This run uses the IHP SG13G2 PDK with a modified .lib file. The gates' delay, capacitance and power values were changed, so the results differ from those of the original IHP SG13G2. The other PDK files (.lef, .gds, wire RC) are unchanged.

### src/rtl/prog_updown_counter.sv
// Programmable up/down counter with runtime modulus, clamped step size,
// synchronous load, and a wrap/saturate boundary policy.
// Terminal-count flags are combinational from Q, mode and mod_max.
// ovf is a registered one-cycle pulse on each boundary event.
module prog_updown_counter #(
    parameter int N = 8
) (
    input  logic         clk,
    input  logic         rst,
    input  logic         en,
    input  logic         mode,
    input  logic         sat,
    input  logic         load,
    input  logic [N-1:0] load_val,
    input  logic [N-1:0] mod_max,
    input  logic [N-1:0] step,
    output logic [N-1:0] Q,
    output logic         tc_up,
    output logic         tc_down,
    output logic         ovf
);

    localparam int W = N + 1;

    logic [N-1:0] s;          // effective step, never larger than mod_max
    logic [N:0]   q_ext;
    logic [N:0]   s_ext;
    logic [N:0]   max_ext;
    logic [N:0]   span;       // mod_max + 1, the wrap modulus
    logic [N:0]   up_sum;
    logic [N:0]   up_wrap;
    logic [N:0]   down_wrap;
    logic [N-1:0] q_next;
    logic         ovf_next;

    // Datapath: clamp the step and form all candidate results in N+1 bits.
    always_comb begin
        s         = (step > mod_max) ? mod_max : step;
        q_ext     = {1'b0, Q};
        s_ext     = {1'b0, s};
        max_ext   = {1'b0, mod_max};
        span      = max_ext + W'(1);
        up_sum    = q_ext + s_ext;
        up_wrap   = up_sum - span;
        // Only used when Q < s, so the result lands back inside 0..mod_max.
        down_wrap = q_ext + span - s_ext;
    end

    // Next-state selection in priority order: load, hold, recovery, count.
    always_comb begin
        // NOTE: defaults first so every path assigns both outputs and no latch is inferred.
        q_next   = Q;
        ovf_next = 1'b0;
        if (load) begin
            q_next = (load_val > mod_max) ? mod_max : load_val;
        end else if (!en) begin
            q_next = Q;
        end else if (Q > mod_max) begin
            // mod_max was lowered below the current value: snap to the
            // boundary the counter is heading toward.
            q_next   = mode ? '0 : mod_max;
            ovf_next = 1'b1;
        end else if (mode) begin
            if (up_sum <= max_ext) begin
                q_next = up_sum[N-1:0];
            end else begin
                q_next   = sat ? mod_max : up_wrap[N-1:0];
                ovf_next = 1'b1;
            end
        end else begin
            if (Q >= s) begin
                q_next = Q - s;
            end else begin
                q_next   = sat ? '0 : down_wrap[N-1:0];
                ovf_next = 1'b1;
            end
        end
    end

    // State register: counter value and boundary pulse, cleared asynchronously.
    always_ff @(posedge clk or posedge rst) begin
        // NOTE: non-blocking assignments keep every register sampling pre-edge values.
        if (rst) begin
            Q   <= '0;
            ovf <= 1'b0;
        end else begin
            Q   <= q_next;
            ovf <= ovf_next;
        end
    end

    // Terminal-count flags follow Q, mode and mod_max without a clock delay.
    always_comb begin
        tc_up   = mode && (Q == mod_max);
        tc_down = !mode && (Q == '0);
    end

endmodule

### config.mk
export PLATFORM = ihp-sg13g2
export DESIGN_NAME = prog_updown_counter
export DESIGN_NICKNAME = d
export VERILOG_FILES = /design/src/rtl/prog_updown_counter.sv
export SDC_FILE = /design/constraint.sdc
export NUM_CORES = 1
export LEC_CHECK = 0
export ABC_AREA = 1
export BUFFER_PORTS_ARGS = -buffer_cell sg13g2_buf_2
export CAP_MARGIN = 0
export CORE_MARGIN = 22
export CORE_UTILIZATION = 54
export CTS_CLUSTER_DIAMETER = 120
export DETAILED_ROUTE_END_ITERATION = 10
export GPL_ROUTABILITY_DRIVEN = 0
export HOLD_SLACK_MARGIN = 0.08
export LIB_FILES = /design/modified/sg13g2_stdcell_typ_1p20V_25C.lib
export PLACE_DENSITY = 0.84
export SYNTH_ARGS = -nofsm -noshare
export SYNTH_HDL_FRONTEND = slang
export SYNTH_SLANG_ARGS = --single-unit
### constraint.sdc
create_clock -name clk -period 3.7 [get_ports clk]
set_input_delay 0.37 -clock clk [delete_from_list [all_inputs] [get_ports clk]]
set_output_delay 0.37 -clock clk [all_outputs]
set_load 0.05 [all_outputs]
### ihp-sg13g2_excerpts/config.mk
# Some lines of ihp-sg13g2/config.mk
# A value set with ?= is a default, which the design's own settings replace.
export DONT_USE_CELLS += \
sg13g2_lgcp_1 \
sg13g2_sighold \
sg13g2_slgcp_1 \
sg13g2_dfrbp_2
export IO_PLACER_V ?= Metal2
export IO_PLACER_H ?= Metal3
export CORE_MARGIN ?= 17.5
export PLACE_DENSITY ?= 0.65
export MIN_ROUTING_LAYER    ?= Metal2
export MAX_ROUTING_LAYER    ?= Metal5
### ihp-sg13g2_excerpts/tech.lef
# Some lines of ihp-sg13g2/lef/sg13g2_tech.lef
LAYER Metal2
  TYPE ROUTING ;
  DIRECTION VERTICAL ;
  PITCH 0.48 ;
  WIDTH 0.20 ;
END Metal2
LAYER Metal3
  TYPE ROUTING ;
  DIRECTION HORIZONTAL ;
  PITCH 0.42 ;
  WIDTH 0.20 ;
END Metal3
LAYER Metal4
  TYPE ROUTING ;
  DIRECTION VERTICAL ;
  PITCH 0.48 ;
  WIDTH 0.20 ;
END Metal4
LAYER Metal5
  TYPE ROUTING ;
  DIRECTION HORIZONTAL ;
  PITCH 0.42 ;
  WIDTH 0.20 ;
END Metal5
# Some lines of ihp-sg13g2/lef/sg13g2_stdcell.lef
SITE CoreSite
  CLASS CORE ;
  SIZE 0.48 BY 3.78 ;
END CoreSite
### ihp-sg13g2_excerpts/setRC.tcl
# Some lines of ihp-sg13g2/setRC.tcl
# kohm/um and pF/um, for estimates until the routed wires are extracted.
set_layer_rc -layer Metal2 -resistance 2.53519E-03 -capacitance 1.69121E-04
set_layer_rc -layer Metal3 -resistance 1.54329E-03 -capacitance 1.82832E-04
set_layer_rc -layer Metal4 -resistance 6.31424E-04 -capacitance 1.66454E-04
set_layer_rc -layer Metal5 -resistance 6.84051E-04 -capacitance 8.57431E-05
set_wire_rc -signal -resistance 2.07259E-03 -capacitance 1.73072E-04
set_wire_rc -clock -resistance 2.48603E-03 -capacitance 1.44812E-04
### ihp-sg13g2_excerpts/modified/cells.lib
/* Modified .lib (not the original IHP SG13G2 values) */
/* Excerpt of the modified library that the flow read. It holds, for a selection of cell families,
   the type with the most total area after synthesis of run 1. Some cells of the worst setup path
   after synthesis of run 1 are included. Delay tables are given for some arcs of that path, cut to
   the rows and columns near its slews and loads. The other tables are samples, cut to their first
   index points. Other cells, attributes and tables are omitted. */
/* /design/modified/sg13g2_stdcell_typ_1p20V_25C.lib (modified) */
library (sg13g2_stdcell_typ_1p20V_25C) {
  delay_model : table_lookup;
  capacitive_load_unit (1,pf);
  leakage_power_unit : "1pW";
  time_unit : "1ns";
  voltage_unit : "1V";
  input_threshold_pct_fall : 50;
  input_threshold_pct_rise : 50;
  nom_voltage : 1.2;
  output_threshold_pct_fall : 50;
  output_threshold_pct_rise : 50;
  slew_lower_threshold_pct_fall : 20;
  slew_lower_threshold_pct_rise : 20;
  slew_upper_threshold_pct_fall : 80;
  slew_upper_threshold_pct_rise : 80;
  power_lut_template (POWER_7x7ds1) {
    variable_1 : input_transition_time;
    variable_2 : total_output_net_capacitance;
  }
  lu_table_template (TIMING_DELAY_7x7ds1) {
    variable_1 : input_net_transition;
    variable_2 : total_output_net_capacitance;
  }
  power_lut_template (passive_POWER_7x1ds1) {
    variable_1 : input_transition_time;
  }
  cell (sg13g2_a21oi_1) {
    area : 9.072;
    cell_leakage_power : 147.675;
    pin (Y) {
      direction : "output";
      function : "!((A1*A2)+B1)";
    }
    pin (A1) {
      direction : "input";
      capacitance : 0.00247141;
    }
    pin (A2) {
      direction : "input";
      capacitance : 0.00250058;
    }
    pin (B1) {
      direction : "input";
      capacitance : 0.0023602;
    }
  }
  cell (sg13g2_a21oi_2) {
    area : 14.5152;
    pin (Y) {
      direction : "output";
      function : "!((A1*A2)+B1)";
      timing () {
        related_pin : "A1";
        timing_sense : negative_unate;
        timing_type : combinational;
        cell_rise (TIMING_DELAY_7x7ds1) {
          index_1 ("0.0186, 0.0966, 0.174");
          index_2 ("0.001, 0.0468, 0.078");
          values ( \
            "0.0273211, 0.114253, 0.172161", \
            "0.0430707, 0.134972, 0.193174", \
            "0.0513533, 0.152333, 0.211268" \
          );
        }
      }
    }
    pin (A1) {
      direction : "input";
      capacitance : 0.00476669;
    }
    pin (A2) {
      direction : "input";
      capacitance : 0.00498583;
    }
    pin (B1) {
      direction : "input";
      capacitance : 0.00462489;
    }
  }
  cell (sg13g2_and2_1) {
    area : 9.072;
    cell_leakage_power : 93.5748;
    pin (X) {
      direction : "output";
      function : "(A*B)";
      timing () {
        related_pin : "A";
        timing_sense : positive_unate;
        timing_type : combinational;
        cell_rise (TIMING_DELAY_7x7ds1) {
          index_1 ("0.0186, 0.0966");
          index_2 ("0.001, 0.0234, 0.039");
          values ( \
            "0.0643086, 0.13103, 0.173421", \
            "0.0955326, 0.163198, 0.205516" \
          );
        }
      }
    }
    pin (A) {
      direction : "input";
      capacitance : 0.00256799;
    }
    pin (B) {
      direction : "input";
      capacitance : 0.00256148;
    }
  }
  cell (sg13g2_buf_8) {
    area : 23.5872;
    cell_leakage_power : 450.249;
    pin (X) {
      direction : "output";
      function : "A";
      timing () {
        related_pin : "A";
        timing_sense : positive_unate;
        timing_type : combinational;
        cell_fall (TIMING_DELAY_7x7ds1) {
          index_1 ("0.0186, 0.0966");
          index_2 ("0.001, 0.1872");
          values ( \
            "0.0542151, 0.110582", \
            "0.0861703, 0.143578" \
          );
        }
      }
    }
    pin (A) {
      direction : "input";
      capacitance : 0.00925104;
    }
  }
  cell (sg13g2_dfrbpq_1) {
    area : 48.9888;
    cell_leakage_power : 597.304;
    pin (Q) {
      direction : "output";
      function : "IQ";
      timing () {
        related_pin : "CLK";
        timing_sense : non_unate;
        timing_type : rising_edge;
        cell_rise (TIMING_DELAY_7x7ds1) {
          index_1 ("0.0186, 0.0966");
          index_2 ("0.001, 0.0234");
          values ( \
            "0.134428, 0.190538", \
            "0.166739, 0.223344" \
          );
        }
      }
    }
    pin (CLK) {
      direction : "input";
      capacitance : 0.00238192;
      internal_power () {
        rise_power (passive_POWER_7x1ds1) {
          index_1 ("0.0186, 0.0966, 0.174");
          values ( \
            "0.0148027, 0.0142851, 0.0143204" \
          );
        }
      }
    }
    pin (D) {
      direction : "input";
      capacitance : 0.00122087;
    }
    pin (RESET_B) {
      direction : "input";
      capacitance : 0.00437453;
    }
    ff (IQ,IQN) {
      clear : "RESET_B'";
      clocked_on : "CLK";
      next_state : "D";
    }
  }
  cell (sg13g2_inv_1) {
    area : 5.4432;
    cell_leakage_power : 64.2633;
    pin (Y) {
      direction : "output";
      function : "!(A)";
    }
    pin (A) {
      direction : "input";
      capacitance : 0.00298215;
    }
  }
  cell (sg13g2_inv_8) {
    area : 18.144;
    pin (Y) {
      direction : "output";
      function : "!(A)";
      timing () {
        related_pin : "A";
        timing_sense : negative_unate;
        timing_type : combinational;
        cell_rise (TIMING_DELAY_7x7ds1) {
          index_1 ("0.0186, 0.0966");
          index_2 ("0.001, 0.1872");
          values ( \
            "0.0160051, 0.0829353", \
            "0.0294486, 0.124475" \
          );
        }
      }
    }
    pin (A) {
      direction : "input";
      capacitance : 0.0233487;
    }
  }
  cell (sg13g2_nand2_1) {
    area : 7.2576;
    cell_leakage_power : 112.119;
    pin (Y) {
      direction : "output";
      function : "!(A*B)";
      timing () {
        related_pin : "A";
        timing_sense : negative_unate;
        timing_type : combinational;
        cell_rise (TIMING_DELAY_7x7ds1) {
          index_1 ("0.0186, 0.0966, 0.174");
          index_2 ("0.001, 0.0234, 0.039");
          values ( \
            "0.0134036, 0.0512476, 0.0767566", \
            "0.0257863, 0.0764127, 0.102832", \
            "0.0319658, 0.0963517, 0.125926" \
          );
        }
      }
      internal_power () {
        related_pin : "B";
        rise_power (POWER_7x7ds1) {
          index_1 ("0.0186, 0.0966");
          index_2 ("0.001, 0.0234");
          values ( \
            "0.00216751, 0.00233145", \
            "0.001998, 0.00218019" \
          );
        }
      }
    }
    pin (A) {
      direction : "input";
      capacitance : 0.00236646;
    }
    pin (B) {
      direction : "input";
      capacitance : 0.00244206;
    }
  }
  cell (sg13g2_nor2_1) {
    area : 7.2576;
    cell_leakage_power : 95.362;
    pin (Y) {
      direction : "output";
      function : "!(A+B)";
    }
    pin (A) {
      direction : "input";
      capacitance : 0.00285824;
    }
    pin (B) {
      direction : "input";
      capacitance : 0.00274392;
    }
  }
  cell (sg13g2_nor2_2) {
    area : 10.8864;
    pin (Y) {
      direction : "output";
      function : "!(A+B)";
      timing () {
        related_pin : "B";
        timing_sense : negative_unate;
        timing_type : combinational;
        cell_rise (TIMING_DELAY_7x7ds1) {
          index_1 ("0.0186, 0.0966, 0.174");
          index_2 ("0.001, 0.0234, 0.039");
          values ( \
            "0.0236063, 0.0754811, 0.110181", \
            "0.0392045, 0.101264, 0.136743", \
            "0.047231, 0.122826, 0.161443" \
          );
        }
      }
    }
    pin (A) {
      direction : "input";
      capacitance : 0.00545512;
    }
    pin (B) {
      direction : "input";
      capacitance : 0.00526806;
    }
  }
  cell (sg13g2_o21ai_1) {
    area : 9.072;
    cell_leakage_power : 127.906;
    pin (Y) {
      direction : "output";
      function : "!((A1+A2)*B1)";
      timing () {
        related_pin : "A1";
        timing_sense : negative_unate;
        timing_type : combinational;
        cell_rise (TIMING_DELAY_7x7ds1) {
          index_1 ("0.0186, 0.0966, 0.174");
          index_2 ("0.001, 0.0234");
          values ( \
            "0.0441154, 0.147594", \
            "0.0629299, 0.168981", \
            "0.0751634, 0.187285" \
          );
        }
      }
      internal_power () {
        related_pin : "B1";
        rise_power (POWER_7x7ds1) {
          index_1 ("0.0186, 0.0966");
          index_2 ("0.001, 0.0234");
          values ( \
            "0.00186423, 0.00242956", \
            "0.00169541, 0.00216974" \
          );
        }
      }
    }
    pin (A1) {
      direction : "input";
      capacitance : 0.00323669;
    }
    pin (A2) {
      direction : "input";
      capacitance : 0.00320698;
    }
    pin (B1) {
      direction : "input";
      capacitance : 0.00308124;
    }
  }
  cell (sg13g2_or2_1) {
    area : 9.072;
    cell_leakage_power : 103.406;
    pin (X) {
      direction : "output";
      function : "(A+B)";
      timing () {
        related_pin : "A";
        timing_sense : positive_unate;
        timing_type : combinational;
        cell_rise (TIMING_DELAY_7x7ds1) {
          index_1 ("0.0186, 0.0966");
          index_2 ("0.001, 0.0234");
          values ( \
            "0.035511, 0.0770748", \
            "0.0589242, 0.100818" \
          );
        }
      }
    }
    pin (A) {
      direction : "input";
      capacitance : 0.00274031;
    }
    pin (B) {
      direction : "input";
      capacitance : 0.0025498;
    }
  }
  cell (sg13g2_xnor2_1) {
    area : 14.5152;
    cell_leakage_power : 148.023;
    pin (Y) {
      direction : "output";
      function : "!(A^B)";
      timing () {
        related_pin : "A";
        timing_sense : non_unate;
        timing_type : combinational;
        cell_rise (TIMING_DELAY_7x7ds1) {
          index_1 ("0.0186, 0.0966");
          index_2 ("0.001, 0.0234, 0.039");
          values ( \
            "0.0473246, 0.162181, 0.240422", \
            "0.0712859, 0.190167, 0.268725" \
          );
        }
      }
    }
    pin (A) {
      direction : "input";
      capacitance : 0.00607153;
    }
    pin (B) {
      direction : "input";
      capacitance : 0.00549537;
    }
  }
}
(results with the modified .lib)
* Word level (Yosys, flattened, before mapping)
Cells that the tools add are included.
** Storage, ports and cells
- Memories :: 0
- Bits of input ports :: 30
- Bits in read-only memories :: 0
- Bits in latches :: 0
- Word-level logic and storage cells :: 36
- Bits in writable memories :: 0
- Bits in registers :: 9
- Output and inout bits :: 11
** Operators by class
- Reductions and logical operators :: 5
- $lt $le $gt $ge :: 5
- Div/mod/pow operators :: 0
- Bitwise logic cells :: 0
- $mul :: 0
- Shift-type cells :: 0
- Eq/ne operators :: 1
- $add $sub $neg :: 6
- Mux-type cells :: 17
** Operator list (count)
- $mux 8 :: 11
- $gt 8x8->1 :: 3
- $sub 8x8->8 :: 3
- $add 8x8->9 :: 1
- $le 9x8->1 :: 1
- $add 8x1->8 const B :: 1
- $add 8x8->8 :: 1
- $eq 8x8->1 :: 1
- $ge 8x8->1 :: 1
- $logic_not 8->1 :: 1
- $mux 1 :: 6
- $logic_and 1x1->1 :: 2
- $reduce_bool 2->1 :: 1
- $logic_not 1->1 :: 1

* Logic depth before layout (Yosys ltp)
Gate-level depths: netlist of run 1.
- Word-level depth :: 10
- Depth in mapped cells :: 38
- Depth with buffers taken out :: 36

* Worst setup path after synthesis of run 1
Ideal clock, no wire load.
- Path type :: input port to flip-flop
- From :: input mod_max[6]
- To :: register Q[7]
- Data arrival time :: 1.540 ns
- Setup time :: 0.097 ns
- Cell stages on the path :: 35
- Data required time :: 3.603 ns
- Buffers on the path :: 5
- Path slack :: 2.063 ns
- Cell sequence :: buf_16 inv_8 nand2b_2 nand2_2 nand3_1 nor2_2 nand3_1 buf_4 nand2_2 buf_8 nand2_2 a21oi_2 nand2_2 nand3_1 nand3_1 buf_4 nand2_2 nand2_2 nand2_2 nand2_2 nand2_2 nand2_2 nand2_2 nand2_2 nand3_1 nand3b_1 nand2b_2 buf_8 nand2_2 nand2_2 nand3_1 nand2_1 nand2_1 nand2_2 nand2_2
** Between the ends
- Word-level cells in the longest chain between the ends :: 10
- Elaborated cells on any way between the ends :: 21
- Those cells by class :: add/sub (6); order compare (5); mux (10)
** RTL lines
- from (decl) :: RTL line 15 : input logic [N-1:0] mod_max,
- $gt 8x8->1 :: RTL line 38 : s = (step > mod_max) ? mod_max : step;
- $mux 8 :: RTL line 38
- $add 8x8->9 :: RTL line 43 : up_sum = q_ext + s_ext;
- $sub 8x8->8 :: RTL line 44 : up_wrap = up_sum - span;
- $mux 8 :: RTL line 67 : q_next = sat ? mod_max : up_wrap[N-1:0];
- $mux 8 :: RTL line 64 : if (up_sum <= max_ext) begin
- $mux 8 :: RTL line 63 : end else if (mode) begin
- $mux 8 :: RTL line 58 : end else if (Q > mod_max) begin
- $mux 8 :: RTL line 56 : end else if (!en) begin
- $mux 8 * :: RTL line 54 : if (load) begin
- to (signal assigned) :: RTL line 87 : Q <= q_next;
- to (decl) :: RTL line 17 : output logic [N-1:0] Q,
Every way passes the cells marked *; elsewhere a longest branch is shown, timed or not. The select of a mux whose other input is x is not followed.
A chain may end at the register's enable or synchronous reset.

* Worst setup path after layout of run 1
- From :: input mod_max[6]
- To :: register Q[0]
Same word-level chain as after synthesis.

* Use of the excerpt's cells after synthesis of run 1
** Cells by type
- nand2_1 :: count 188, area of all instances 1364.4 sq um
- dfrbpq_1 :: count 9, area of all instances 440.9 sq um
- o21ai_1 :: count 46, area of all instances 417.3 sq um
- inv_1 :: count 58, area of all instances 315.7 sq um
- nor2_1 :: count 43, area of all instances 312.1 sq um
- a21oi_1 :: count 32, area of all instances 290.3 sq um
- xnor2_1 :: count 14, area of all instances 203.2 sq um
- buf_8 :: count 8, area of all instances 188.7 sq um
- a21oi_2 :: count 9, area of all instances 130.6 sq um
- inv_8 :: count 4, area of all instances 72.6 sq um
- or2_1 :: count 4, area of all instances 36.3 sq um
- nor2_2 :: count 3, area of all instances 32.7 sq um
- and2_1 :: count 1, area of all instances 9.1 sq um
- types not in the excerpt (18) :: count 186, area of all instances 1888.7 sq um
- total :: count 605, area of all instances 5702.5 sq um

* Worst setup path after synthesis of run 1, arc by arc
Ideal clock, no wire load.
** Start of the path
- Path type :: input port to flip-flop
- Input arrival :: 0.3700 ns
** Arc by arc
- buf_16 :: arc A->X, edge in and out fall->fall, input transition 0.0000 ns, load 0.0393 pF, cell delay 0.0525 ns, arrival at the output 0.4225 ns
- inv_8 :: arc A->Y, edge in and out fall->rise, input transition 0.0195 ns, load 0.0303 pF, cell delay 0.0268 ns, arrival at the output 0.4493 ns
- nand2b_2 :: arc B->Y, edge in and out rise->fall, input transition 0.0228 ns, load 0.0045 pF, cell delay 0.0215 ns, arrival at the output 0.4708 ns
- nand2_2 :: arc A->Y, edge in and out fall->rise, input transition 0.0176 ns, load 0.0050 pF, cell delay 0.0153 ns, arrival at the output 0.4861 ns
- nand3_1 :: arc B->Y, edge in and out rise->fall, input transition 0.0142 ns, load 0.0051 pF, cell delay 0.0453 ns, arrival at the output 0.5314 ns
- nor2_2 :: arc B->Y, edge in and out fall->rise, input transition 0.0400 ns, load 0.0073 pF, cell delay 0.0432 ns, arrival at the output 0.5745 ns
- nand3_1 :: arc A->Y, edge in and out rise->fall, input transition 0.0391 ns, load 0.0038 pF, cell delay 0.0402 ns, arrival at the output 0.6148 ns
- buf_4 :: arc A->X, edge in and out fall->fall, input transition 0.0352 ns, load 0.0139 pF, cell delay 0.0682 ns, arrival at the output 0.6830 ns
- nand2_2 :: arc B->Y, edge in and out fall->rise, input transition 0.0226 ns, load 0.0152 pF, cell delay 0.0274 ns, arrival at the output 0.7105 ns
- buf_8 :: arc A->X, edge in and out rise->rise, input transition 0.0265 ns, load 0.0290 pF, cell delay 0.0608 ns, arrival at the output 0.7713 ns
- nand2_2 :: arc A->Y, edge in and out rise->fall, input transition 0.0243 ns, load 0.0071 pF, cell delay 0.0254 ns, arrival at the output 0.7966 ns
- a21oi_2 :: arc A1->Y, edge in and out fall->rise, input transition 0.0205 ns, load 0.0047 pF, cell delay 0.0347 ns, arrival at the output 0.8313 ns
- (+11 left out)
- nand2_2 :: arc A->Y, edge in and out rise->fall, input transition 0.0229 ns, load 0.0068 pF, cell delay 0.0247 ns, arrival at the output 1.1970 ns
- nand3_1 :: arc A->Y, edge in and out fall->rise, input transition 0.0208 ns, load 0.0051 pF, cell delay 0.0224 ns, arrival at the output 1.2194 ns
- nand3b_1 :: arc B->Y, edge in and out rise->fall, input transition 0.0254 ns, load 0.0044 pF, cell delay 0.0469 ns, arrival at the output 1.2663 ns
- nand2b_2 :: arc A_N->Y, edge in and out fall->fall, input transition 0.0387 ns, load 0.0091 pF, cell delay 0.0663 ns, arrival at the output 1.3326 ns
- buf_8 :: arc A->X, edge in and out fall->fall, input transition 0.0254 ns, load 0.0188 pF, cell delay 0.0624 ns, arrival at the output 1.3950 ns
- nand2_2 :: arc B->Y, edge in and out fall->rise, input transition 0.0197 ns, load 0.0215 pF, cell delay 0.0321 ns, arrival at the output 1.4271 ns
- nand2_2 :: arc A->Y, edge in and out rise->fall, input transition 0.0334 ns, load 0.0023 pF, cell delay 0.0205 ns, arrival at the output 1.4476 ns
- nand3_1 :: arc C->Y, edge in and out fall->rise, input transition 0.0136 ns, load 0.0024 pF, cell delay 0.0197 ns, arrival at the output 1.4674 ns
- nand2_1 :: arc A->Y, edge in and out rise->fall, input transition 0.0168 ns, load 0.0023 pF, cell delay 0.0208 ns, arrival at the output 1.4881 ns
- nand2_1 :: arc A->Y, edge in and out fall->rise, input transition 0.0152 ns, load 0.0047 pF, cell delay 0.0190 ns, arrival at the output 1.5071 ns
- nand2_2 :: arc A->Y, edge in and out rise->fall, input transition 0.0206 ns, load 0.0045 pF, cell delay 0.0213 ns, arrival at the output 1.5284 ns
- nand2_2 :: arc A->Y, edge in and out fall->rise, input transition 0.0158 ns, load 0.0012 pF, cell delay 0.0118 ns, arrival at the output 1.5402 ns
** End of the path
- Data arrival time :: 1.5402 ns
- Data required time :: 3.6033 ns
- Path slack :: 2.0631 ns

(results with the modified .lib)
==> results of run 1 <==
state kept, by name, summed over array words and instances, names as in the netlist:
name	cells
Q	8
ovf	1
power by group through the flow:
stage	logic (mW)	clock network, mW	registers, mW
2_1_floorplan	0.659	0	0.285
3_3_place_gp	0.867	0	0.252
3_5_place_dp	0.881	0	0.253
4_1_cts	0.887	0.0629	0.251
5_1_grt	1.01	0.0673	0.255
6_report	0.905	0.0626	0.252
cell families after synthesis:
family          count (synthesis)  synth area share [%]
simple gates                  395                  57.4
compound gates                 95                  16.4
buf+inv                        86                  13.4
xor+xnor                       20                  5.09
flops                           9                  7.73
worst reg2reg max path, stage delays in order (launching register included):
cell and delay [ns]:
dfrbpq_1 0.21, inv_1 0.10, nand3_1 0.09, nand2_1 0.07
nand2_2 0.05, nand3_1 0.04, nand3_1 0.11, nand3_1 0.06
nand2_1 0.05, nand2_1 0.03, nand2_1 0.03, nor2_1 0.06
nand3_1 0.06, nand3b_1 0.08, nand2b_2 0.10, nand2_2 0.06
nand2_1 0.04, nand3_1 0.03, nand2_1 0.03, nand2b_1 0.03
nand2_1 0.02
layout make-up:
class / instances / area (µm²)
Fill cell: 653 / 4530
Multi-Input combinational cell: 510 / 4500
Timing Repair Buffer: 55 / 472
Inverter: 68 / 443
Sequential cell: 9 / 441
Clock buffer: 4 / 50.8
metrics by stage:
step                util (%)  cells  total power, mW  worst slack (ns)
finish                  56.6    646             1.22              1.63
global route            56.6    646             1.33              1.47
CTS                     56.6    646             1.20              1.69
detailed placement      56.1    642             1.13              1.55
global placement        56.1    642             1.12              1.64
floorplan                  -    605            0.944              2.06
how the worst max path moves through the flow:
stage                end  slack (ns)  depth (start not counted)
floorplan           Q[7]        2.06                         35
CTS                 Q[0]        1.69                         29
finish              Q[0]        1.63                         29
global placement    Q[0]        1.64                         29
global route        Q[0]        1.47                         29
detailed placement  Q[0]        1.55                         29
placed cells by master, fill, tap and decap left out:
cell and count:
a21o_1 4, a21oi_1 32, a21oi_2 9, a221oi_1 1, a22oi_1 3, and2_1 1, buf_1 16, buf_2 40
buf_4 3, dfrbpq_1 9, inv_1 58, inv_2 3, inv_4 3, inv_8 4, nand2_1 188, nand2_2 35
nand2b_1 18, nand2b_2 2, nand3_1 85, nand3b_1 5, nand4_1 3, nor2_1 43, nor2_2 3, nor2b_1 4
nor3_1 2, nor4_1 2, o21ai_1 46, or2_1 4, xnor2_1 14, xor2_1 6
routing by layer:
metal,up-vias,wire length [µm],global-route usage [%]
Metal5,-,0,0
Metal4,0,1430,0.629
Metal3,252,5760,12.8
Metal2,1821,6690,23.0
Metal1,2030,-,-
==> summary.md, run 1 <==
| Metric | Value |
|---|---|
| Worst-skew pair later-pin latency | 0.15 ns |
| Final setup violation count | 0 |
| Pins over their fanout limit | 0 |
| WP buf/inv | 4 |
| CTS clk-pin slew, worst paths | approximately 0.04 ns |
| Synth top area share | 23.9% |
| Crit path arrival time | between 2 and 2.5 ns |
| Vias in the first global route | between 3000 and 4000 |
| Via Count | 4103 |
| H-tree depth | 1 |
| Antenna-violating nets left | 0 |
| Sequential share of power | about a fifth |
| Crit-path slowest cell | buf_1 |
| Internal power | between 600 and 700 µW |
| Combinational share of power | 74.2% |
| Initial antenna violation count | 0 |
| Mapped cell area | 5700 µm² |
| Post-CTS Hold Buffers | 0 |
| Nature of the critical path endpoint | flip-flop |
| Placed Area | 5850 µm² |
| Die Y-Extent | 147 µm |
| Sw power | approximately 620 µW |
| Final Cycle Share | between 50% and 60% |
| Fraction of layout cells with a size suffix above 1 | around 16% |
| Setup TNS | 0 ns |
| Wirelength, routed | around 14 mm |
| Wirelength per Cell | around 21 µm |
| Hpwl dp | between 10 and 15 mm |
| Ranking of synthesized cells by area | nand2_1 24%, nand3_1 14%, dfrbpq_1 7.7% |
| Post-CTS Setup Inserts | 0 |
| NumNets Final | between 600 and 700 |
| Number of synthesis warnings | 1 |
| CTS Root Cell | buf_4 |
| Library cells used by synthesis | 31 |
| Crit path required time | 3.75 ns |
| Worst hold start | Q[5] |
| Slew HR | 91.2% |
| Final worst path period need | 2.07 ns |
| Hold Crit Class | reg2reg |
| Primary FF master, synth | dfrbpq_1 |
| Core area | ~10000 µm² |
| Post-synth top cells | 188 x nand2_1, 85 x nand3_1, 58 x inv_1 |
| Peak VDD IR | roughly 0.0029 V |
| Remaining global-route overflow | 0 |
| FF-to-FF setup slack | approximately 2.3 ns |
| Vias per cell | 6.35 |
| Seq/Total Area, Yosys | between 7 and 8% |
| RR Endpoint | Q[0] |
| Leak | between 400 and 500 nW |
| Initial DRC count | 303 |
| Hold depth | 2 |
| Max-slew violations | 0 |
| # port buffers | 40 |
| WS Path Type | in2reg |
| Min Hold Slack | between 0.3 and 0.4 ns |
| Area growth syn-to-layout | 3.53% |
| DRC errors left | 0 |
| Setup crit start kind | input port |
| Final setup skew | around 0.00063 ns |
| First-pass GRT wire length | around 22 mm |
| Status | completed |
| Fin. Hold Viols | 0 |
| Worst Hold Path EP | Q[5] |
| ANT cells | 0 |
| Mapped Nets | about 640 |
| Largest net degree at the start of global routing | 9 |
| Tap cells | 0 |
| Crit-path max cell delay | about 0.15 ns |
| Clk sinks | 9 |
| Crit path from | mod_max[6] |
| FF-to-FF path depth | 20 |
| Unrepaired setup endpoints after global routing | no |
| Clock buffer depth | 2 |
| Num CTS Buffers | 3 |
| PostCTS Resize Cnt | 0 |
| FP Rows | 27 |
| Die Area | 21500 µm² |
| Initial core utilization | 54.7% |
| Syn Inst Count | 605 |
| #FFs+latches synth | 9 |
| Sw frac | 50.8% |
| Final Cell Area | 5900 µm² |
| Kind of cell adding the most delay to the critical path | simple AND/OR/NAND/NOR gates |
| Pre-antenna DRT Iters | 5 |
| Die width | roughly 150 µm |
| Most common cell in the netlist | nand2_1 |
| GRT Overall Usage | under 10% |
| Cell taking the most area after synthesis | nand2_1 |
| CTS tree | done |
| Top-Level Pins | 41 |
| Max frequency | approximately 480 MHz |
| Max_cap viols | 0 |
| FF-to-FF Start | Q[1] |
| Syn_area_per_cell | 9.43 µm² |
| CP Max Fanout | 8 |
| Power Density | 207 nW/µm² |
| Tightest Pin Transition | between 0.2 and 0.25 ns |
| Most common cell on crit path | nand2_1 |
| Clock power frac | between 5 and 6% |
No activity file was read; power rests on OpenSTA's default activity.
==> run 2, diff against run 1 <==
Settings changed: ABC_AREA 1 to 0, PLACE_DENSITY 0.84 to 0.85.
Clock period 3.7 ns to 1.7 ns, I/O delays scaled along.
(results with the modified .lib)
==> run 2 against run 1 <==
  * The run now ends with setup timing unresolved
  * Utilization is 16 points higher
  * Clock skew increased by 0.0031 ns
  * Worst hold slack worse by 0.074 ns
  * Flip-flop and latch count unchanged
  * Die area rose by 35%
==> summary.md, run 2 <==
| Metric | Value |
|---|---|
| Mapped cell area | 8640 µm² (+52%) |
| Die Area | 29100 µm² (+35%) |
| Remaining global-route overflow | 0 (unchanged) |
| Num CTS Buffers | 3 (unchanged) |
| Max_cap viols | 0 (unchanged) |
| Synth top area share | 8.82% (-15 points) |
| Final worst path period need | 2.24 ns |
| Crit path arrival time | 2.28 ns (+0.16 ns) |
| Min Hold Slack | 0.230 ns (-0.0743 ns) |
| FF-to-FF Start | Q[0] |
| Post-CTS Hold Buffers | 0 (unchanged) |
| Most frequent cells in the layout | 297 x buf_1, 95 x nor2_1, 90 x nand2_1 |
| Max frequency | between 400 and 500 MHz |
| # port buffers | 40 (unchanged) |
| Initial DRC count | 1210 (+300%) |
| Fin. Hold Viols | 0 (unchanged) |
| FF-to-FF setup slack | -0.45 ns (-2.70 ns) |
| Clock buffer depth | 2 (unchanged) |
| Setup TNS | -4.30 ns (-4.30 ns) |
| Max reg flops | 8 (unchanged) |
| Worst Hold Path EP | Q[4] |
| Vias per cell | 7.63 (+20%) |
| Most common cell in the netlist | nor2_1 |
| Post-synth top cells | 97 x nor2_1, 90 x nand2_1, 84 x a21oi_1 |
| Crit path required time | 1.74 ns (-2.01 ns) |
| Setup crit start kind | input port |
| Wirelength per Cell | 30.2 µm (+41%) |
| WS Path Type | in2reg |
| Max-slew violations | 0 (unchanged) |
| Worst hold start | load |
| Top flop regs | Q (8), ovf (1) |
| Mapped Nets | 882 (+39%) |
| FP Rows | 33 (+22%) |
| Most common cell after layout, fill and taps aside | buf_1 |
| Unrepaired setup endpoints after global routing | yes |
| Hold depth | 3 (+1) |
| Pins over their fanout limit | 0 (unchanged) |
| Library cells used by synthesis | 35 (+13%) |
| DRC errors left | 0 (unchanged) |
| Top-Level Pins | 41 (unchanged) |
| Worst-skew pair later-pin latency | 0.15 ns (about the same) |
| Via Count | 8813 (+110%) |
| Ranking of synthesized cells by area | a21oi_1 8.8%, xnor2_1 8.6%, nor2_1 8.1% |
| Fraction of layout cells with a size suffix above 1 | 11.9% (-3.9 points) |
| H-tree depth | 1 (unchanged) |
| Area growth syn-to-layout | 32.8% |
| Failing checks | setup timing |
| CTS tree | done |
| Wirelength, routed | 34.9 mm (+150%) |
| Clk sinks | 9 (unchanged) |
| Status | complete, but fails checks |
| Number of synthesis warnings | 1 (unchanged) |
| Final Cell Area | 11500 µm² (+94%) |
| Pre-antenna DRT Iters | 5 (unchanged) |
| ANT cells | 0 (unchanged) |
| Hpwl dp | 22.2 mm (+88%) |
| GRT Overall Usage | 14.4% (+5.6 points) |
| Nature of the critical path endpoint | flip-flop |
| Die Y-Extent | 171 µm (+16%) |
| Tap cells | 0 (unchanged) |
| CTS Root Cell | buf_4 |
| Antenna-violating nets left | 0 (unchanged) |
| Final setup violation count | 9 (+9) |
| Initial core utilization | 54.9% (+0.23 points) |
| Largest net degree at the start of global routing | 9 (unchanged) |
| Placed Area | 10600 µm² (+80%) |
| Hold Crit Class | in2reg |
| Cell taking the most area after synthesis | a21oi_1 |
| Core area | 15700 µm² (+51%) |
| Worst setup margin | -0.536 ns (-2.17 ns) |
| Syn Inst Count | 852 (+41%) |
| FF-to-FF path depth | 18 (-10%) |
| CP Max Fanout | 4 (-4) |
| Initial antenna violation count | 0 (unchanged) |
| First-pass GRT wire length | 49.1 mm (+120%) |
| Leak | 440 nW (+7.1%) |
| Tightest Pin Transition | 0.254 ns (+0.0344 ns) |
| Die width | 171 µm (+16%) |
| Syn_area_per_cell | 10.1 µm² (+7.6%) |
| Largest Register | Q |
| Power Density | 511 nW/µm² (+150%) |
| Slew HR | 89.9% (-1.4 points) |
| Peak VDD IR | 0.00907 V (+220%) |
| NumNets Final | 1186 (+75%) |
| Final setup skew | 0.00376 ns (+0.00313 ns) |
| Primary FF master, synth | dfrbpq_1 |
| Tot Pwr | 5.86 mW (+380%) |
| Seq/Total Area, Yosys | 5.10% (-2.6 points) |
| #FFs+latches synth | 9 (unchanged) |
| Final Cycle Share | 132% |
| RR Endpoint | Q[1] |
| CTS clk-pin slew, worst paths | 0.04 ns (about the same) |
| DP Worst Slack | -0.611 ns (-2.16 ns) |
| Vias in the first global route | 7541 (+98%) |
## run 2: logic make-up after synthesis
| family | count (synthesis) | share of synthesized area (%) |
|---|---|---|
| buffers and inverters | 127 | 11.5 |
| AO/OA/AOI/OAI | 229 | 27.5 |
| flip-flops | 9 | 5.10 |
| XOR/XNOR | 62 | 10.4 |
| multiplexers | 17 | 3.59 |
| AND/OR/NAND/NOR | 408 | 41.9 |
## run 2: final cells by class
cell class	instances	area, µm²
multi-input combinational	716	7370
fill	657	4270
timing repair buffer	390	3410
sequential	9	441
inverter	36	203
clock buffer	4	50.8
## run 2: repair_timing
item | CTS | global route
pin swaps | 44 | 41
gates resized for setup | 33 | 34
setup endpoints to repair | 9 | 9
endpoints found under the hold margin | 0 | 0
setup buffers | 52 | 18
## run 2: worst max-delay path, stage by stage
cell and delay (ns):
buf_16 0.05, nor2b_2 0.07, a221oi_1 0.11, o21ai_1 0.09, and2_2 0.14, buf_1 0.08
buf_2 0.09, o21ai_1 0.08, nand4_1 0.18, buf_1 0.10, nand4_1 0.04, and4_1 0.17
a21oi_2 0.04, xnor2_1 0.12, a221oi_1 0.16, o21ai_1 0.11, buf_2 0.09, mux2_1 0.16
nor2b_2 0.09, a21oi_2 0.04, o21ai_1 0.09
## run 2: worst max path at each step
stage	to	start	slack [ns]	cells past startpoint
final	Q[1]	step[4]	-0.54	21
after global routing	Q[1]	step[4]	-0.60	21
after CTS	Q[1]	step[7]	-0.33	21
after global placement	Q[7]	step[7]	-0.45	23
after floorplan	Q[1]	step[1]	-0.51	21
after detailed placement	Q[0]	step[4]	-0.61	21
## run 2: power breakdown
group	total (mW)	switching (mW)	internal, mW
Combinational	5.16	2.88	2.28
Sequential	0.555	0.0644	0.491
Clock	0.146	0.0666	0.0790
Total	5.86	3.01	2.85
## run 2: layer usage
layer	routed length, µm	global-route usage [%]
Metal5	547	0.0367
Metal4	9140	4.93
Metal3	12600	19.0
Metal2	12600	36.3
## run 2: metrics by stage
step / utilization [%] / instances
5_1_grt: 72.9 / 1155
6_report: 72.9 / 1155
2_1_floorplan: - / 852
3_3_place_gp: 67.0 / 1093
4_1_cts: 71.1 / 1145
3_5_place_dp: 67.0 / 1093
==> run 3, diff against run 2 <==
Settings changed: PLACE_DENSITY 0.85 to 0.81.
Clock period 1.7 ns to 2.9 ns, I/O delays scaled along.
(results with the modified .lib)
==> run 3 against run 2 <==
  * The run now ends clean
  * Critical path type unchanged
  * Count of clock-buffer cells in the layout is the same
  * Sequential share of layout area up 1.1 points
  * Critical endpoint is now Q[7]
  * Clock power fell by 46%
  * Flip-flop and latch count is the same
  * Register-to-register slack improved by 1.1 ns
  * Final area down 22%
  * Utilization is 16 points lower
  * Die area stayed put
  * First-iteration DRC count shrank 52%
  * Wire length shrank 35%
  * Total power is 60% lower
  * Combinational power is 62% lower
==> summary.md, run 3 (synthesis gave the netlist of run 2 again) <==
| Metric | Value |
|---|---|
| Max_cap viols | 0 (unchanged) |
| Final Cycle Share | 91.1% |
| Vias per cell | 7.11 (-6.8%) |
| CTS Root Cell | buf_4 |
| Largest Register | Q |
| Most frequent cells in the layout | 97 x nor2_1, 90 x nand2_1, 87 x buf_1 |
| Num CTS Buffers | 3 (unchanged) |
| Crit path arrival time | 2.68 ns (+0.40 ns) |
| Area of the multi-input gates | 7210 µm² (-2.2%) |
| DRC errors left | 0 (unchanged) |
| Initial antenna violation count | 0 (unchanged) |
| H-tree depth | 1 (unchanged) |
| Metal4 wire len | 1.98 mm (-78%) |
| Post-CTS Hold Buffers | 0 (unchanged) |
| WS Path Type | in2reg |
| Register Area | 441 µm² (unchanged) |
| Pre-antenna DRT Iters | 5 (unchanged) |
| Hpwl dp | 18.5 mm (-17%) |
| Nature of the critical path endpoint | flip-flop |
| DRT Metal2 WL | 10.3 mm (-18%) |
| ANT cells | 0 (unchanged) |
| Post-CTS Setup Inserts | 0 (-100%) |
| Worst setup margin | 0.257 ns (+0.793 ns) |
| Antenna-violating nets left | 0 (unchanged) |
| Initial core utilization | 54.9% (unchanged) |
| FF-to-FF path depth | 18 (unchanged) |
| FILL cells | 1002 (+53%) |
| Tightest Pin Transition | 0.384 ns (+0.130 ns) |
| Die Y-Extent | 171 µm (unchanged) |
| Most common cell after layout, fill and taps aside | nor2_1 |
| Final setup violation count | 0 (-9) |
| Hold depth | 3 (unchanged) |
| Max-slew violations | 0 (unchanged) |
| CTS clk-pin slew, worst paths | 0.03 ns (about the same) |
| Leak | 592 nW (+34%) |
| Core area | 15700 µm² (unchanged) |
| Largest net degree at the start of global routing | 9 (unchanged) |
| Hold Crit Class | in2reg |
| Die width | 171 µm (unchanged) |
| NumNets Final | 926 (-22%) |
| CTS tree | done |
| Crit path required time | 2.94 ns (+1.20 ns) |
| GRT Overall Usage | 10.2% (-4.1 points) |
| Setup TNS | 0 ns (+4.30 ns) |
| Peak VDD IR | 0.00350 V (-61%) |
| Top flop regs | Q (8), ovf (1) |
| Status | completed |
| Via Count | 6362 (-28%) |
| Final worst path period need | ~2.6 ns |
| Worst-skew pair later-pin latency | 0.14 ns (about the same) |
| Clock buffer depth | 2 (unchanged) |
| First-pass GRT wire length | 36.0 mm (-27%) |
| Max reg flops | 8 (unchanged) |
| Wirelength per Cell | 25.3 µm (-16%) |
| Tap cells | 0 (unchanged) |
| Area growth syn-to-layout | 3.30% |
| Clk sinks | 9 (unchanged) |
| DP Worst Slack | 0.217 ns (+0.828 ns) |
| FP Rows | 33 (unchanged) |
| Vias in the first global route | 5791 (-23%) |
| CP Max Fanout | 8 (+4) |
| Metal3 Wirelength | 10.3 mm (-18%) |
| Power Density | 264 nW/µm² (-48%) |
| Initial DRC count | 577 (-52%) |
| # port buffers | 40 (unchanged) |
| Wirelength, routed | 22.6 mm (-35%) |
| Die Area | 29100 µm² (unchanged) |
| Max frequency | roughly 380 MHz |
| Fin. Hold Viols | 0 (unchanged) |
| Remaining global-route overflow | 0 (unchanged) |
| Fraction of layout cells with a size suffix above 1 | 6.37% (-5.5 points) |
| Pins over their fanout limit | 0 (unchanged) |
| Unrepaired setup endpoints after global routing | no |
| Final setup skew | 0.00255 ns (-0.00122 ns) |
| Top-Level Pins | 41 (unchanged) |
| PostCTS Resize Cnt | 0 (-100%) |
| Slew HR | 84.7% (-5.2 points) |
| Setup crit start kind | input port |
| Top Metal Used | Metal5 |
## run 3: cell count changes in the layout (fill, tap and decap cells not counted), moves of 7 or more
cell and delta:
buf_1 -210, buf_4 -8, buf_2 -20, a21oi_1 +7, buf_8 -20, a21oi_2 -7, nor3_2 -9, nor3_1 +9
## run 3: worst paths after layout
check / slack (ns) / startpoint / end
min in group asynchronous: 0.33 / rst / Q[5]
hold reg to reg: 0.38 / Q[3] / Q[3]
setup reg to reg: 0.60 / Q[0] / Q[3]
setup / recovery: 0.26 / mod_max[7] / Q[7]
hold / removal: 0.32 / load / Q[4]
max in group asynchronous: 2.33 / rst / Q[4]
## run 3: stage by stage
stage | instance area, µm² | instances | total power, mW | hold WS (ns) | util (%)
after floorplan | 8640 | 852 | 1.82 | 0.404 | -
final | 8930 | 895 | 2.36 | 0.316 | 56.7
after CTS | 8930 | 895 | 2.30 | 0.314 | 56.7
after global placement | 8880 | 891 | 2.18 | 0.358 | 56.4
after global routing | 8930 | 895 | 2.53 | 0.315 | 56.7
after detailed placement | 8880 | 891 | 2.21 | 0.364 | 56.4
## run 3: metal layers
metal / vias to the layer above / global-route usage (%)
Metal5: - / 0
Metal4: 8 / 0.754
Metal3: 408 / 15.9
Metal2: 2854 / 25.5
Metal1: 3092 / -
## run 3: area by class of cell
type                       count  area share [%]
clock buffer                   4           0.569
inverter                      36            2.22
multi-input combinational    716            80.8
sequential                     9            4.94
timing repair buffer         130            11.5
## run 3: power by group
group          internal (mW)  total, mW  switching [mW]
sequential             0.288      0.325          0.0366
combinational          0.765       1.96            1.19
clock                 0.0461     0.0791          0.0326
total                   1.10       2.36            1.26
## run 3: critical path, cell delays in order
cell and delay [ns]:
buf_2 0.07, inv_1 0.11, nor2_1 0.08, nor2_1 0.21, and2_1 0.21, buf_1 0.17, nor4_1 0.06, nor3_1 0.22
xnor2_1 0.23, o21ai_1 0.09, nand4_1 0.07, nor4_2 0.22, mux2_1 0.16, and4_1 0.14, xor2_1 0.10, a221oi_1 0.06
or4_1 0.13, a22oi_1 0.05
